File: src/rtl/adder_pkg.sv
// -----------------------------------------------------------------------------
// adder_pkg
// Shared types and default sizing for the EX-stage add/sub unit. The ALU and
// the flags register use the same definitions.
//   ADDER_WIDTH   default operand/result width
//   ADDER_STAGES  default pipeline depth (number of carry chunks)
//   adder_flags_t ARM-style NZCV flag bundle
// -----------------------------------------------------------------------------
package adder_pkg;

    localparam int ADDER_WIDTH  = 64;
    localparam int ADDER_STAGES = 4;

    typedef struct packed {
        logic n;
        logic z;
        logic c;
        logic v;
    } adder_flags_t;

endpackage

File: src/rtl/pipelined_adder_if.sv
// -----------------------------------------------------------------------------
// pipelined_adder_if
// Operation/result handshake bundle for pipelined_adder.
//   in_valid/in_ready    operation handshake (a, b, sub)
//   out_valid/out_ready  result handshake (result, flag_n/z/c/v)
// modport master: the issuing side (drives operations, consumes results)
// modport slave : the adder itself
// -----------------------------------------------------------------------------
interface pipelined_adder_if
    import adder_pkg::*;
#(
    parameter int WIDTH = ADDER_WIDTH
) ();

    logic             in_valid;
    logic             in_ready;
    logic [WIDTH-1:0] a;
    logic [WIDTH-1:0] b;
    logic             sub;
    logic             out_valid;
    logic             out_ready;
    logic [WIDTH-1:0] result;
    logic             flag_n;
    logic             flag_z;
    logic             flag_c;
    logic             flag_v;

    modport master (
        output in_valid, a, b, sub, out_ready,
        input  in_ready, out_valid, result, flag_n, flag_z, flag_c, flag_v
    );

    modport slave (
        input  in_valid, a, b, sub, out_ready,
        output in_ready, out_valid, result, flag_n, flag_z, flag_c, flag_v
    );

endinterface

File: src/rtl/adder_chunk.sv
// -----------------------------------------------------------------------------
// adder_chunk
// Combinational CW-bit ripple-carry adder built from fullAdder cells.
//   i_a, i_b           chunk operands
//   i_cin              carry into bit 0
//   o_sum              CW-bit sum
//   o_cout             carry out of the chunk MSB
//   o_carry_into_msb   carry into the chunk MSB (for signed overflow)
// -----------------------------------------------------------------------------
module adder_chunk #(
    parameter int  CW    = 16,
    parameter real DELAY = 0.5
) (
    input  logic [CW-1:0] i_a,
    input  logic [CW-1:0] i_b,
    input  logic          i_cin,
    output logic [CW-1:0] o_sum,
    output logic          o_cout,
    output logic          o_carry_into_msb
);

    logic [CW:0] w_carry;

    assign w_carry[0] = i_cin;

    for (genvar i = 0; i < CW; i++) begin : g_fa
        fullAdder #(
            .DELAY (DELAY)
        ) u_fa (
            .i_a    (i_a[i]),
            .i_b    (i_b[i]),
            .i_cin  (w_carry[i]),
            .o_sum  (o_sum[i]),
            .o_cout (w_carry[i+1])
        );
    end

    assign o_cout           = w_carry[CW];
    assign o_carry_into_msb = w_carry[CW-1];

endmodule

File: src/rtl/fullAdder.sv
// -----------------------------------------------------------------------------
// fullAdder
// One-bit full adder primitive used to build the ripple chunks.
//   i_a, i_b  addend bits
//   i_cin     carry in
//   o_sum     sum bit
//   o_cout    carry out
// DELAY is the nominal gate delay in ns carried for timing annotation; the
// logic itself is delay-free.
// -----------------------------------------------------------------------------
module fullAdder #(
    parameter real DELAY = 0.5
) (
    input  logic i_a,
    input  logic i_b,
    input  logic i_cin,
    output logic o_sum,
    output logic o_cout
);

    if (DELAY < 0.0) begin : g_bad_delay
        $fatal(1, "fullAdder: DELAY must be non-negative");
    end

    assign o_sum  = i_a ^ i_b ^ i_cin;
    assign o_cout = (i_a & i_b) | (i_cin & (i_a ^ i_b));

endmodule

File: src/rtl/pipelined_adder.sv
// -----------------------------------------------------------------------------
// pipelined_adder
// Pipelined add/subtract unit for the EX stage. The operand is split into
// STAGES chunks of CW = WIDTH/STAGES bits; each pipeline stage ripples one
// chunk and registers its carry for the next stage. Produces NZCV flags.
//   clk      rising-edge clock
//   reset    synchronous, active-high; clears valids, result and flags
//   bus      pipelined_adder_if.slave:
//              in_valid/in_ready, a, b, sub       operation input
//              out_valid/out_ready, result, flag_n/z/c/v   result output
// Latency is STAGES cycles; one operation per cycle; a single global stall
// (advance) freezes every stage when the output is held.
// -----------------------------------------------------------------------------
module pipelined_adder
    import adder_pkg::*;
#(
    parameter int  WIDTH  = ADDER_WIDTH,
    parameter int  STAGES = ADDER_STAGES,
    parameter real DELAY  = 0.5
) (
    input  logic              clk,
    input  logic              reset,
    pipelined_adder_if.slave  bus
);

    localparam int CW   = WIDTH / STAGES;
    // Intermediate (non-output) stage count; kept at least 1 so the arrays
    // stay legal for the single-stage build.
    localparam int NMID = (STAGES > 1) ? STAGES - 1 : 1;

    if (STAGES < 1 || STAGES > WIDTH || (WIDTH % STAGES) != 0) begin : g_param_check
        $fatal(1, "pipelined_adder: WIDTH must be a positive multiple of STAGES");
    end

    // Result chunks are assembled by shifting: each stage drops the oldest
    // chunk position and inserts its new chunk at the top, so after STAGES
    // stages chunk 0 lands at bit 0.
    function automatic logic [WIDTH-1:0] place_chunk(
        input logic [WIDTH-1:0] prev,
        input logic [CW-1:0]    chunk
    );
        return (prev >> CW) | (WIDTH'(chunk) << (WIDTH - CW));
    endfunction

    logic             w_advance;
    logic [WIDTH-1:0] w_b_eff;

    // Per-stage chunk inputs/outputs
    logic [WIDTH-1:0] w_src_a    [STAGES];
    logic [WIDTH-1:0] w_src_b    [STAGES];
    logic [WIDTH-1:0] w_sum_prev [STAGES];
    logic             w_cin      [STAGES];
    logic [CW-1:0]    w_sum      [STAGES];
    logic             w_cout     [STAGES];
    logic             w_cmsb     [STAGES];

    logic [WIDTH-1:0] w_result;
    adder_flags_t     w_flags;

    // Stage registers: valids for every stage, data for the intermediate
    // stages, and the output register for the last stage.
    logic [STAGES-1:0] r_vld;
    logic [WIDTH-1:0]  r_opa  [NMID];
    logic [WIDTH-1:0]  r_opb  [NMID];
    logic [WIDTH-1:0]  r_part [NMID];
    logic              r_cy   [NMID];
    logic [WIDTH-1:0]  r_result;
    adder_flags_t      r_flags;

    assign w_advance = ~r_vld[STAGES-1] | bus.out_ready;
    assign w_b_eff   = bus.sub ? ~bus.b : bus.b;

    for (genvar k = 0; k < STAGES; k++) begin : g_stage
        if (k == 0) begin : g_first
            assign w_src_a[k]    = bus.a;
            assign w_src_b[k]    = w_b_eff;
            assign w_cin[k]      = bus.sub;
            assign w_sum_prev[k] = '0;
        end else begin : g_next
            // Operands were shifted down on entry, so this stage's chunk
            // is always the low CW bits.
            assign w_src_a[k]    = r_opa[k-1];
            assign w_src_b[k]    = r_opb[k-1];
            assign w_cin[k]      = r_cy[k-1];
            assign w_sum_prev[k] = r_part[k-1];
        end

        adder_chunk #(
            .CW    (CW),
            .DELAY (DELAY)
        ) u_chunk (
            .i_a              (w_src_a[k][CW-1:0]),
            .i_b              (w_src_b[k][CW-1:0]),
            .i_cin            (w_cin[k]),
            .o_sum            (w_sum[k]),
            .o_cout           (w_cout[k]),
            .o_carry_into_msb (w_cmsb[k])
        );
    end

    assign w_result  = place_chunk(w_sum_prev[STAGES-1], w_sum[STAGES-1]);
    assign w_flags.n = w_result[WIDTH-1];
    assign w_flags.z = (w_result == '0);
    assign w_flags.c = w_cout[STAGES-1];
    assign w_flags.v = w_cout[STAGES-1] ^ w_cmsb[STAGES-1];

    // Control and output stage: valids, result and flags
    always_ff @(posedge clk) begin
        if (reset) begin
            r_vld    <= '0;
            r_result <= '0;
            r_flags  <= '0;
        end else if (w_advance) begin
            r_vld[0] <= bus.in_valid;
            for (int k = 1; k < STAGES; k++) begin
                r_vld[k] <= r_vld[k-1];
            end
            r_result <= w_result;
            r_flags  <= w_flags;
        end
    end

    // Intermediate stage boundaries: remaining operands, partial result, carry
    always_ff @(posedge clk) begin
        if (w_advance) begin
            for (int k = 0; k < STAGES - 1; k++) begin
                r_opa[k]  <= w_src_a[k] >> CW;
                r_opb[k]  <= w_src_b[k] >> CW;
                r_part[k] <= place_chunk(w_sum_prev[k], w_sum[k]);
                r_cy[k]   <= w_cout[k];
            end
        end
    end

    assign bus.in_ready  = w_advance;
    assign bus.out_valid = r_vld[STAGES-1];
    assign bus.result    = r_result;
    assign bus.flag_n    = r_flags.n;
    assign bus.flag_z    = r_flags.z;
    assign bus.flag_c    = r_flags.c;
    assign bus.flag_v    = r_flags.v;

endmodule

File: src/flat_wrapper.sv
// flat-port wrapper written by rule: the top's interface ports become plain ports
module pipelined_adder_flat import adder_pkg::*;
#(
    parameter int  WIDTH  = ADDER_WIDTH,
    parameter int  STAGES = ADDER_STAGES,
    parameter real DELAY  = 0.5
)
  (clk, reset, bus_in_valid, bus_a, bus_b, bus_sub, bus_out_ready, bus_in_ready, bus_out_valid, bus_result, bus_flag_n, bus_flag_z, bus_flag_c, bus_flag_v);
  pipelined_adder_if #(.WIDTH(WIDTH)) bus_i ();
  input  logic clk;
  input  logic reset;
  input wire logic [$bits(bus_i.in_valid)-1:0] bus_in_valid;
  input wire logic [$bits(bus_i.a)-1:0] bus_a;
  input wire logic [$bits(bus_i.b)-1:0] bus_b;
  input wire logic [$bits(bus_i.sub)-1:0] bus_sub;
  input wire logic [$bits(bus_i.out_ready)-1:0] bus_out_ready;
  output wire logic [$bits(bus_i.in_ready)-1:0] bus_in_ready;
  output wire logic [$bits(bus_i.out_valid)-1:0] bus_out_valid;
  output wire logic [$bits(bus_i.result)-1:0] bus_result;
  output wire logic [$bits(bus_i.flag_n)-1:0] bus_flag_n;
  output wire logic [$bits(bus_i.flag_z)-1:0] bus_flag_z;
  output wire logic [$bits(bus_i.flag_c)-1:0] bus_flag_c;
  output wire logic [$bits(bus_i.flag_v)-1:0] bus_flag_v;
  assign bus_i.in_valid = bus_in_valid;
  assign bus_i.a = bus_a;
  assign bus_i.b = bus_b;
  assign bus_i.sub = bus_sub;
  assign bus_i.out_ready = bus_out_ready;
  assign bus_in_ready = bus_i.in_ready;
  assign bus_out_valid = bus_i.out_valid;
  assign bus_result = bus_i.result;
  assign bus_flag_n = bus_i.flag_n;
  assign bus_flag_z = bus_i.flag_z;
  assign bus_flag_c = bus_i.flag_c;
  assign bus_flag_v = bus_i.flag_v;
  pipelined_adder #(.WIDTH(WIDTH), .STAGES(STAGES), .DELAY(DELAY)) u_core (.clk(clk), .reset(reset), .bus(bus_i));
endmodule
File: config.mk
export PLATFORM = ihp-sg13g2
export DESIGN_NAME = pipelined_adder_flat
export DESIGN_NICKNAME = d
export VERILOG_FILES = /design/src/rtl/adder_pkg.sv /design/src/rtl/pipelined_adder_if.sv /design/src/rtl/adder_chunk.sv /design/src/rtl/fullAdder.sv /design/src/rtl/pipelined_adder.sv /design/src/flat_wrapper.sv
export SDC_FILE = /design/constraint.sdc
export NUM_CORES = 1
export LEC_CHECK = 0
export ABC_CLOCK_PERIOD_IN_PS = 3510
export BUFFER_PORTS_ARGS = -buffer_cell sg13g2_buf_4
export CORE_AREA = 35 35 345 224
export DETAILED_ROUTE_END_ITERATION = 10
export DIE_AREA = 0 0 380 259
export HOLD_SLACK_MARGIN = 0.1
export PLACE_DENSITY = 0.82
export SYNTH_ARGS = -nofsm -noshare
export SYNTH_HDL_FRONTEND = slang
export SYNTH_SLANG_ARGS = --single-unit
File: constraint.sdc
create_clock -name clk -period 3.51 [get_ports clk]
set_clock_uncertainty 0.15 [all_clocks]
set_input_delay 0.8775 -clock clk [delete_from_list [all_inputs] [get_ports clk]]
set_output_delay 0.8775 -clock clk [all_outputs]
set_load 0.01 [all_outputs]
=== Word-level counts from Yosys, hierarchy flattened ===
Memory sizes are Yosys's and may differ from the RTL's.
Cells that the tools add are included.

* Memories: 4
* Logic and storage cells: 341
* Register bits: 72
* RAM bits: 483
* Output and inout port bits: 70

* Mux-type cells: 3
* Reduce and logical (&&, ||, !) cells: 1
* Bitwise logic cells: 327

{| class="wikitable"
|+ Memory list
! name !! depth !! width !! rd ports !! clocked after memory_dff !! wr ports !! line !! RTL
|-
| u_core.r_part || 3 || 64 || 3 || 0 || 3 || pipelined_adder.sv:65 || <nowiki>logic [WIDTH-1:0] r_part [NMID];</nowiki>
|-
| u_core.r_opa || 3 || 48 || 3 || 0 || 3 || pipelined_adder.sv:63 || <nowiki>logic [WIDTH-1:0] r_opa [NMID];</nowiki>
|-
| u_core.r_opb || 3 || 48 || 3 || 0 || 3 || pipelined_adder.sv:64 || <nowiki>logic [WIDTH-1:0] r_opb [NMID];</nowiki>
|-
| u_core.r_cy || 3 || 1 || 3 || 0 || 3 || pipelined_adder.sv:66 || <nowiki>logic r_cy [NMID];</nowiki>
|}

{| class="wikitable"
|+ Operators with widths
! cell !! number
|-
| OR 48 x 64 -> 64 bit || 3
|-
| XOR 1 bit || 129
|-
| bitwise AND 1 bit || 128
|-
| OR 1 bit || 65
|-
| zero test 64 bit || 1
|-
| 2-to-1 mux 64 bit || 1
|-
| inverter 64 bit || 1
|-
| 2-to-1 mux 1 bit || 2
|-
| inverter 1 bit || 1
|}

=== Depth between registers and ports, before layout ===
Gate-level depths: netlist of run 1.

* Depth after elaboration: 35
* Mapped depth: 17

=== Hierarchy ===
A second synthesis of run 1 with hierarchy kept.

* Cells, all modules: 1392
* Area, all modules: 30648.8 um^2

{| class="wikitable"
|+ By module, submodules not included
! module !! cells an instance !! area each (um^2) !! seq. area each (um^2) !! instances
|-
| pipelined_adder || 1072 || 27281.3 || 17733.9 || 1
|-
| fullAdder || 5 || 52.6 || 0.0 || 64
|}

=== Worst setup path before layout of run 1 ===
No wires, ideal clock.

* Kind: input-to-reg
* Start: input bus_a[0]
* End: memory u_core.r_part[0][63] (netlist bit)
* Path buffers: 5
* Arrival time: 2.696 ns
* Path slack: 0.532 ns
* Data required time: 3.228 ns
* Cell stages on the path: 17
* Setup time: 0.132 ns
* Path through: buf_16 -> nand2b_2 -> o21ai_1 -> a221oi_1 -> buf_4 -> or3_1 -> buf_4 -> a22oi_1 -> nor3_2 -> a21o_2 -> a221oi_1 -> buf_8 -> a21o_1 -> buf_4 -> and4_2 -> mux2_1 -> a221oi_1

{| class="wikitable"
|+ RTL lines
! what !! line !! RTL
|-
| start, declared || flat_wrapper.sv:13 || <nowiki>input wire logic [$bits(bus_i.a)-1:0] bus_a;</nowiki>
|-
| end, declared || pipelined_adder.sv:65 ||
|}

==> reports/summary.txt, run 1 <==
Total grt overflow: 0
# port buffers: 202
Worst reg2reg setup slack: 0.65 ns
Final core occ: 71.1%
Die Area: 98400 µm²
Crit path required time: 3.49 ns
Final Total Pwr: 11.8 mW
Largest net degree at the start of global routing: 9
Avg WL per Cell: 26.6 µm
Row count: 49
Post-CTS resize count: 0
Worst hold path depth: 2
Max Clk Rate: 330 MHz
TritonCTS clock tree: done
Clock buffer count from CTS: 55
CTS sink count: 362
Setup crit start kind: primary input
DR DRC count: 0
Slew Limit Fails: 0
Largest area contributor in the netlist: dfrbpq_1
Gate Count Post-Synth: 1840
First-pass GRT wire length: 95.6 mm
H-tree Lvls: 3
Starting Density: 58.7%
Finished Layout Cells: 2374
Slew @ Worst Pin: 0.724 ns
MaxCap Viol Count: 0
Final setup viols: 0
CTS Hold Bufs: 0
Status: finished, final reports clean
WL Metal3: 24.6 mm
Number of DRC markers in iteration 0: 815
Worst R2R Path Depth: 13
Worst hold slack: 0.131 ns
Share of the yosys chip area belonging to registers: 52.7%
Synth warn: 5
Syn Area/Cell: 18.3 µm²
Clock buffer depth: 3
RSZ-0062 raised after global routing: false
DRT Metal2 WL: 36.7 mm
Net count, final: 2506
Fillers: 2489
Distinct cell type count after synthesis: 41
Diode count: 0
Largest cells by area after synthesis: dfrbpq_1 53%, mux2_1 10%, xnor2_1 6.0%, nand2_1 5.3%, buf_1 3.7%
I/O Pins: 203
Setup TNS Final: 0 ns
CP Capture Type: register
Skew-Pair Late Insertion Delay: 0.28 ns
Post-synthesis cell area: 33600 µm²
Dpl hpwl: 51.2 mm
Vias in the first global route: 13900
Tmin final: 3.03 ns
Post-DRT Antenna Nets: 0
Drt via density: 5.64
WS Path Type: primary input to register
Dpl cells: 2316
Clock-pin slew on the worst setup and hold paths: 0.03 ns
Worst Hold Path EP: u_core.r_opb[0][24]$_DFFE_PP_
Hold path start: u_core.r_opb[0][24]$_DFFE_PP_
Maximum VDD drop: 8200 µV
Pre-CTS setup slack: 0.222 ns
Arr. time, crit path: 3.01 ns
Leak: 1340 nW
Yosys top cell area share: 52.7%
Placement-stage cell area: 38100 µm²
Die width: 380 µm
Setup bufs post-CTS: 0
#FFs+latches synth: 362
P per Cell Area: 288 nW/µm²
Routed wire length: 63.2 mm
Hold Crit Class: register to register
Crit-path max FO: 5
Antenna violations before repair: 0
Root Buffer Master: buf_16
Slew HR: 71.1%
Max-fanout violation count: 0
Reg2reg start: u_core.r_opa[0][96]$_DFFE_PP_
Total number of vias: 13400
Syn-to-layout area delta: 21.1%
Setup WS post-layout: 0.483 ns
Share of cells above drive strength 1: 11.7%
Final hold violation count: 0
Main flop type after synthesis: dfrbpq_1
Core Area: 57300 µm²
RR Endpoint: u_core.bus.flag_z$_SDFFE_PP0P_
Tap Cells: 0
Drt first pass iters: 5
Die height: 259 µm
Final Instance Area: 40800 µm²
Metal4 WL: 1.84 mm
Final Cycle Share: 86.2%
Routability congestion estimate from global placement: 0.502
Total global-route track usage: 8.16%
==> Yosys cell counts, types with 2 or more instances <==
cell type,number
buf_2,13
a21oi_1,124
nor3_2,3
nand2_1,246
nor4_1,27
buf_8,13
nor3_1,39
a22oi_1,15
nand3b_1,7
inv_4,2
a21o_1,16
inv_1,23
and3_1,6
a221oi_1,19
buf_16,3
or3_1,5
nand2b_1,20
or2_1,23
xor2_1,42
nand3_1,18
o21ai_1,136
nor2_1,99
buf_1,170
nand4_1,13
and4_1,2
mux2_1,192
a21oi_2,5
xnor2_1,138
or4_1,2
nor2b_1,14
buf_4,12
dfrbpq_1,362
and2_1,23
==> worst max-delay path by stage <==
| stage | start | to | slack, ns | cells after the start |
|---|---|---|---|---|
| after global placement | bus_a[1] | u_core.r_part[0][62]$_DFFE_PP_ | 0.33 | 14 |
| after floorplan | bus_a[0] | u_core.r_part[0][63]$_DFFE_PP_ | 0.53 | 17 |
| after global routing | bus_sub | u_core.r_part[0][63]$_DFFE_PP_ | 0.35 | 14 |
| after CTS | bus_a[1] | u_core.r_part[0][62]$_DFFE_PP_ | 0.55 | 14 |
| after detailed placement | bus_a[1] | u_core.r_part[0][62]$_DFFE_PP_ | 0.22 | 14 |
| final | bus_a[0] | u_core.r_part[0][63]$_DFFE_PP_ | 0.48 | 13 |
==> report_power, final <==
group	internal (mW)	total (mW)	switching (mW)
combinational	0.735	1.41	0.675
clock	2.40	3.61	1.20
sequential	6.39	6.74	0.346
==> registers in the layout, summed over array words and instances (netlist names) <==
signal / cells
u_core.r_opb: 96
u_core.r_opa: 96
u_core.bus.flag_c: 1
u_core.r_part: 96
u_core.r_vld: 4
u_core.r_cy: 3
u_core.bus.result: 64
u_core.bus.flag_z: 1
u_core.bus.flag_v: 1
==> logic make-up after synthesis <==
group	count (synthesis)	synth area share (%)
muxes	192	10.4
xor gates and xnor gates	180	7.77
buffers and inverters	236	6.29
and+or+nand+nor	553	13.7
other	1	0.0216
AOI/OAI and AO/OA	316	9.18
DFF	362	52.7
==> final cells by class <==
class                      instances  area (µm²)  share of cell area [%]
inverter                          25         147                   0.361
multi-input combinational       1241       13800                    33.8
sequential                       362       17700                    43.5
tie                              362        2630                    6.45
clock buffer                      58        2630                    6.45
timing repair buffer             326        3830                    9.40
==> critical path: stages <==
cell and delay (ns):
buf_4 0.07, nand2b_2 0.12, o21ai_1 0.16, a221oi_1 0.21, or3_1 0.22, a22oi_1 0.14
nor3_2 0.11, a21o_2 0.16, a221oi_1 0.38, a21oi_2 0.09, or4_1 0.26, mux2_1 0.14
a221oi_1 0.09
==> metal layers <==
layer | GRT usage [%] | vias to the layer above | part of all wire [%]
Metal1 | - | 7147 | -
Metal2 | 21.6 | 5944 | 58
Metal3 | 11.8 | 303 | 39
Metal4 | 0.280 | 2 | 2.9
Metal5 | 0 | - | 0.021
==> cells in the final DEF (no fill, tap or decap), types with 16 or more instances in the layout <==
master      n
dfrbpq_1  362
mux2_1    192
nand3_1    18
nor3_1     39
nor4_1     27
buf_4     202
nand2b_1   20
xor2_1     42
nand2_1   246
tiehi     362
nor2_1     99
buf_1     124
and2_1     23
a221oi_1   19
buf_16     58
or2_1      23
a21o_1     16
a21oi_1   124
o21ai_1   136
xnor2_1   138
inv_1      23
Power figures use the tool's default switching activity.
==> run 2: changes to the inputs <==
- PLACE_DENSITY: 0.82 -> 0.8
==> reports/summary.txt, run 2 (synthesized netlist as in run 1, its figures left out) <==
Worst hold path depth: 2 (unchanged)
Starting Density: 58.7% (unchanged)
Comb pwr share: 12.0% (about the same)
Number of DRC markers in iteration 0: 833 (was 815)
Drt first pass iters: 5 (unchanged)
Routed wire length: 62.7 mm (was 63.2 mm)
Slew HR: 74.2% (was 71.1%)
Leak: 1340 nW (about the same)
Sequential share of power: 57.3% (about the same)
DR DRC count: 0 (unchanged)
Die width: 380 µm (unchanged)
Drt via density: 5.64 (about the same)
Slew Limit Fails: 0 (unchanged)
Status: finished, final reports clean (unchanged)
Die height: 259 µm (unchanged)
Max Clk Rate: 335 MHz (was 330 MHz)
CP max stage delay: 0.32 ns (was 0.38 ns)
Skew-Pair Late Insertion Delay: 0.28 ns (about the same)
Most frequent CP cell: a221oi_1 (unchanged)
First-pass GRT wire length: 95.0 mm (was 95.6 mm)
Crit path required time: 3.50 ns (was 3.49 ns)
Avg WL per Cell: 26.4 µm (was 26.6 µm)
Worst R2R Path Depth: 12 (was 13)
GRT busiest layer: Metal2 (unchanged)
H-tree Lvls: 3 (unchanged)
Fillers: 2528 (was 2489)
MaxCap Viol Count: 0 (unchanged)
Area occupied by multi-input gates: 13800 µm² (unchanged)
Post-DRT Antenna Nets: 0 (unchanged)
Final Cycle Share: 85.1% (was 86.2%)
Clock-pin slew on the worst setup and hold paths: 0.02 ns (was 0.03 ns)
Setup TNS Final: 0 ns (unchanged)
Routability congestion estimate from global placement: 0.501 (was 0.502)
Metal2 Usage GRT: 21.4% (was 21.6%)
Max-fanout violation count: 0 (unchanged)
Final core occ: 71.1% (about the same)
Final hold violation count: 0 (unchanged)
Root Buffer Master: buf_16 (unchanged)
Tmin final: 2.99 ns (was 3.03 ns)
P per Cell Area: 288 nW/µm² (about the same)
Clock share of power: 30.7% (about the same)
TritonCTS clock tree: done (unchanged)
Row count: 49 (unchanged)
Worst hold slack: 0.134 ns (was 0.131 ns)
WS Path Type: primary input to register (unchanged)
Worst Hold Path EP: u_core.r_part[0][112]$_DFFE_PP_ (was u_core.r_opb[0][24]$_DFFE_PP_)
Metal3 global-route usage: 11.9% (was 11.8%)
P_int: 9.53 mW (about the same)
I/O Pins: 203 (unchanged)
Worst path slowest cell: a221oi_1 (unchanged)
Maximum VDD drop: 12300 µV (was 8200 µV)
Crit-path max FO: 8 (was 5)
Vias in the first global route: 13800 (was 13900)
Share of cells above drive strength 1: 11.8% (was 11.7%)
Antenna violations before repair: 0 (unchanged)
Core Area: 57300 µm² (unchanged)
Switching part of the total: 18.9% (about the same)
Tap Cells: 0 (unchanged)
Clock buffer count from CTS: 55 (unchanged)
Die Area: 98400 µm² (unchanged)
CP Capture Type: register (unchanged)
Total global-route track usage: 8.12% (was 8.16%)
CTS sink count: 362 (unchanged)
CP top delay family: compound AO/OA/AOI/OAI gates (unchanged)
Most frequent cells in the layout: 362 x dfrbpq_1, 362 x tiehi, 246 x nand2_1 (unchanged)
Register area: 17700 µm² (unchanged)
Worst reg2reg setup slack: 0.65 ns (about the same)
Net Sw Power: 2.22 mW (was 2.23 mW)
Critical path buffers and inverters: 2 (was 1)
Crit-path cells: buf_4 -> nor2b_1 -> o21ai_1 -> a221oi_1 -> or3_1 -> a22oi_1 -> nor3_2 -> a21o_2 -> a221oi_1 -> buf_1 -> a21o_1 -> and4_2 -> mux2_1 -> a221oi_1 (was buf_4 -> nand2b_2 -> o21ai_1 -> a221oi_1 -> or3_1 -> a22oi_1 -> nor3_2 -> a21o_2 -> a221oi_1 -> a21oi_2 -> or4_1 -> mux2_1 -> a221oi_1)
Hold path start: u_core.r_part[0][112]$_DFFE_PP_ (was u_core.r_opb[0][24]$_DFFE_PP_)
Largest net degree at the start of global routing: 9 (unchanged)
Arr. time, crit path: 2.97 ns (was 3.01 ns)
RSZ-0062 raised after global routing: false (unchanged)
Final setup viols: 0 (unchanged)
Clock buffer depth: 3 (unchanged)
Net count, final: 2507 (was 2506)
RR Endpoint: u_core.r_part[0][127]$_DFFE_PP_ (was u_core.bus.flag_z$_SDFFE_PP0P_)
Total grt overflow: 0 (unchanged)
Syn-to-layout area delta: 21.2% (was 21.1%)
Slew @ Worst Pin: 0.648 ns (was 0.724 ns)
Hold Crit Class: register to register (unchanged)
Setup bufs post-CTS: 0 (unchanged)
Dpl hpwl: 50.7 mm (was 51.2 mm)
GR Util Metal4: 0.181% (was 0.280%)
Top Registers: u_core.r_opa (96), u_core.r_opb (96), u_core.r_part (96) (unchanged)
Setup crit start kind: primary input (unchanged)
CTS Hold Bufs: 0 (unchanged)
Reg2reg start: u_core.r_cy[0][0]$_DFFE_PP_ (was u_core.r_opa[0][96]$_DFFE_PP_)
Post-CTS resize count: 0 (unchanged)
Diode count: 0 (unchanged)
# port buffers: 202 (unchanged)
Total number of vias: 13400 (about the same)
[run 2: changes by cell type in the layout (fill, tap and decap cells not counted), sizes merged]
cell,change
buf,+1
[run 2: power groups by stage]
stage                     clock (mW)  sequential, mW  combinational, mW
final                           3.61            6.73               1.41
after floorplan                    0            6.63               1.01
after CTS                       3.65            6.75               1.43
after detailed placement           0            6.78               1.41
after global placement             0            6.75               1.36
after global routing            3.78            6.80               1.56
[run 2: worst max path at each step]
| stage | from | end | slack, ns | cells after the start |
|---|---|---|---|---|
| 2_1_floorplan | bus_a[0] | u_core.r_part[0][63]$_DFFE_PP_ | 0.53 | 17 |
| 6_report | bus_a[1] | u_core.r_part[0][63]$_DFFE_PP_ | 0.52 | 14 |
| 3_5_place_dp | bus_a[1] | u_core.r_part[0][63]$_DFFE_PP_ | 0.26 | 14 |
| 3_3_place_gp | bus_a[1] | u_core.r_part[0][63]$_DFFE_PP_ | 0.35 | 14 |
| 5_1_grt | u_core.r_cy[0][0]$_DFFE_PP_ | u_core.r_part[0][127]$_DFFE_PP_ | 0.36 | 12 |
| 4_1_cts | bus_a[1] | u_core.r_part[0][63]$_DFFE_PP_ | 0.58 | 14 |
[run 2: metrics by stage]
| step | cells | instance area (µm²) | setup WS, ns | total power [mW] |
|---|---|---|---|---|
| after floorplan | 2201 | 36300 | 0.532 | 7.64 |
| after global placement | 2317 | 38100 | 0.353 | 8.12 |
| after detailed placement | 2317 | 38100 | 0.263 | 8.19 |
| after CTS | 2375 | 40800 | 0.581 | 11.8 |
| after global routing | 2375 | 40800 | 0.365 | 12.1 |
| final | 2375 | 40800 | 0.524 | 11.8 |
[run 2: routing by layer]
layer	up-vias	wire, µm
Metal5	-	4
Metal4	2	1440
Metal3	249	24900
Metal2	5979	36400
Metal1	7167	-
[run 2: layout make-up]
class	instances	share of cell area [%]
Sequential cell	362	43.5
Clock buffer	58	6.45
Tie cell	362	6.44
Inverter	25	0.360
Multi-Input combinational cell	1241	33.8
Timing Repair Buffer	327	9.43
[run 2: worst min-delay path, stage by stage, from the launching register on]
cell      delay [ns]
dfrbpq_1        0.17
nand2_1         0.04
o21ai_1         0.04
==> run 3: changes to the inputs <==
- CTS_CLUSTER_DIAMETER: not set -> 40
- PLACE_DENSITY: 0.8 -> 0.82
==> reports/summary.txt, run 3 (synthesized netlist as in run 1, its figures left out) <==
Status: finished, final reports clean (unchanged)
Final hold violation count: 0 (unchanged)
DRT Metal2 WL: 37.6 mm (was 36.4 mm)
Total grt overflow: 0 (unchanged)
CP Capture Type: register (unchanged)
Max-fanout violation count: 0 (unchanged)
Slew HR: 71.6% (was 74.2%)
Setup TNS Final: 0 ns (unchanged)
Most frequent cells in the layout: 362 x dfrbpq_1, 362 x tiehi, 246 x nand2_1 (unchanged)
Crit path required time: 3.52 ns (was 3.50 ns)
Clock buffer count from CTS: 63 (was 55)
Finished Layout Cells: 2413 (was 2375)
Top Registers: u_core.r_opa (96), u_core.r_opb (96), u_core.r_part (96) (unchanged)
Total number of vias: 13500 (was 13400)
Final setup viols: 0 (unchanged)
First-pass GRT wire length: 97.3 mm (was 95.0 mm)
H-tree Lvls: 3 (unchanged)
Syn-to-layout area delta: 23.0% (was 21.2%)
Slew Limit Fails: 0 (unchanged)
Core Area: 57300 µm² (unchanged)
Tmin final: 3.05 ns (was 2.99 ns)
Crit-path max FO: 8 (unchanged)
Tap Cells: 0 (unchanged)
RSZ-0062 raised after global routing: false (unchanged)
Hold Crit Class: register to register (unchanged)
Routability congestion estimate from global placement: 0.502 (was 0.501)
Setup bufs post-CTS: 0 (unchanged)
Starting Density: 58.7% (unchanged)
WL Metal3: 25.0 mm (was 24.9 mm)
Row count: 49 (unchanged)
MaxCap Viol Count: 0 (unchanged)
Dpl cells: 2316 (was 2317)
Dpl hpwl: 51.2 mm (was 50.7 mm)
I/O Pins: 203 (unchanged)
Antenna violations before repair: 0 (unchanged)
Arr. time, crit path: 3.06 ns (was 2.97 ns)
Die height: 259 µm (unchanged)
CTS sink count: 362 (unchanged)
Drt via density: 5.62 (was 5.64)
TritonCTS clock tree: done (unchanged)
Max Clk Rate: 327 MHz (was 335 MHz)
Share of cells above drive strength 1: 12.6% (was 11.8%)
Setup crit start kind: primary input (unchanged)
Die width: 380 µm (unchanged)
Maximum VDD drop: 11800 µV (was 12300 µV)
Final Cycle Share: 87.0% (was 85.1%)
Vias in the first global route: 14000 (was 13800)
Final core occ: 72.2% (was 71.1%)
# port buffers: 202 (unchanged)
Root Buffer Master: buf_16 (unchanged)
Post-CTS resize count: 0 (unchanged)
Slew @ Worst Pin: 0.712 ns (was 0.648 ns)
Net count, final: 2514 (was 2507)
Number of DRC markers in iteration 0: 850 (was 833)
Drt first pass iters: 5 (unchanged)
Avg WL per Cell: 26.6 µm (was 26.4 µm)
WS Path Type: primary input to register (unchanged)
DR DRC count: 0 (unchanged)
Metal4 WL: 1.59 mm (was 1.44 mm)
Clock-pin slew on the worst setup and hold paths: 0.02 ns (about the same)
CTS Hold Bufs: 0 (unchanged)
Post-DRT Antenna Nets: 0 (unchanged)
Leak: 1320 nW (was 1340 nW)
P per Cell Area: 298 nW/µm² (was 288 nW/µm²)
Clock buffer depth: 3 (unchanged)
Skew-Pair Late Insertion Delay: 0.28 ns (about the same)
Total global-route track usage: 8.29% (was 8.12%)
Die Area: 98400 µm² (unchanged)
Diode count: 0 (unchanged)
Largest net degree at the start of global routing: 9 (unchanged)
Routed wire length: 64.2 mm (was 62.7 mm)
-- run 3: layout make-up --
cell class,instances,area (µm²)
sequential,362,17700
clock buffer,68,3060
timing repair buffer,326,3830
tie,362,2630
fill,2455,15900
inverter,25,147
multi-input combinational,1241,13800
clock inverter,29,207
-- run 3: worst max-delay path, cell delays in order --
cell	delay [ns]
buf_4	0.09
nor2b_1	0.12
o21ai_1	0.12
a221oi_1	0.32
or3_1	0.21
a22oi_1	0.11
nor3_2	0.23
a21o_2	0.18
a221oi_1	0.19
buf_1	0.16
o21ai_1	0.06
nand4_1	0.19
xnor2_1	0.14
a21oi_1	0.07
-- run 3: final timing paths --
path	depth (start not counted)	from	slack [ns]	endpoint
max	14	bus_a[1]	0.46	u_core.r_part[0][62]$_DFFE_PP_
min	2	u_core.r_opb[0][21]$_DFFE_PP_	0.13	u_core.r_opb[0][21]$_DFFE_PP_
max reg2reg	13	u_core.r_opa[0][96]$_DFFE_PP_	0.67	u_core.bus.flag_z$_SDFFE_PP0P_
min reg2reg	2	u_core.r_opb[0][21]$_DFFE_PP_	0.13	u_core.r_opb[0][21]$_DFFE_PP_
-- run 3: routing by layer --
layer	track usage (%)	part of all wire, %	vias up
Metal5	0	0.020	-
Metal3	11.9	39	285
Metal1	-	-	7212
Metal4	0.293	2.5	2
Metal2	22.1	59	6050
-- run 3: power breakdown --
part | internal [mW] | switching (mW)
Clock | 2.83 | 1.35
Sequential | 6.39 | 0.352
Combinational | 0.735 | 0.682
Total | 9.96 | 2.38
-- run 3: per-stage QoR --
stage / hold WS [ns] / worst slack [ns] / total power [mW] / instance area [µm²]
after floorplan: 0.112 / 0.532 / 7.64 / 36300
after global placement: 0.123 / 0.335 / 8.11 / 38100
after detailed placement: 0.127 / 0.222 / 8.20 / 38100
after CTS: 0.134 / 0.545 / 12.4 / 41400
after global routing: 0.142 / 0.353 / 12.8 / 41400
final: 0.134 / 0.455 / 12.3 / 41400
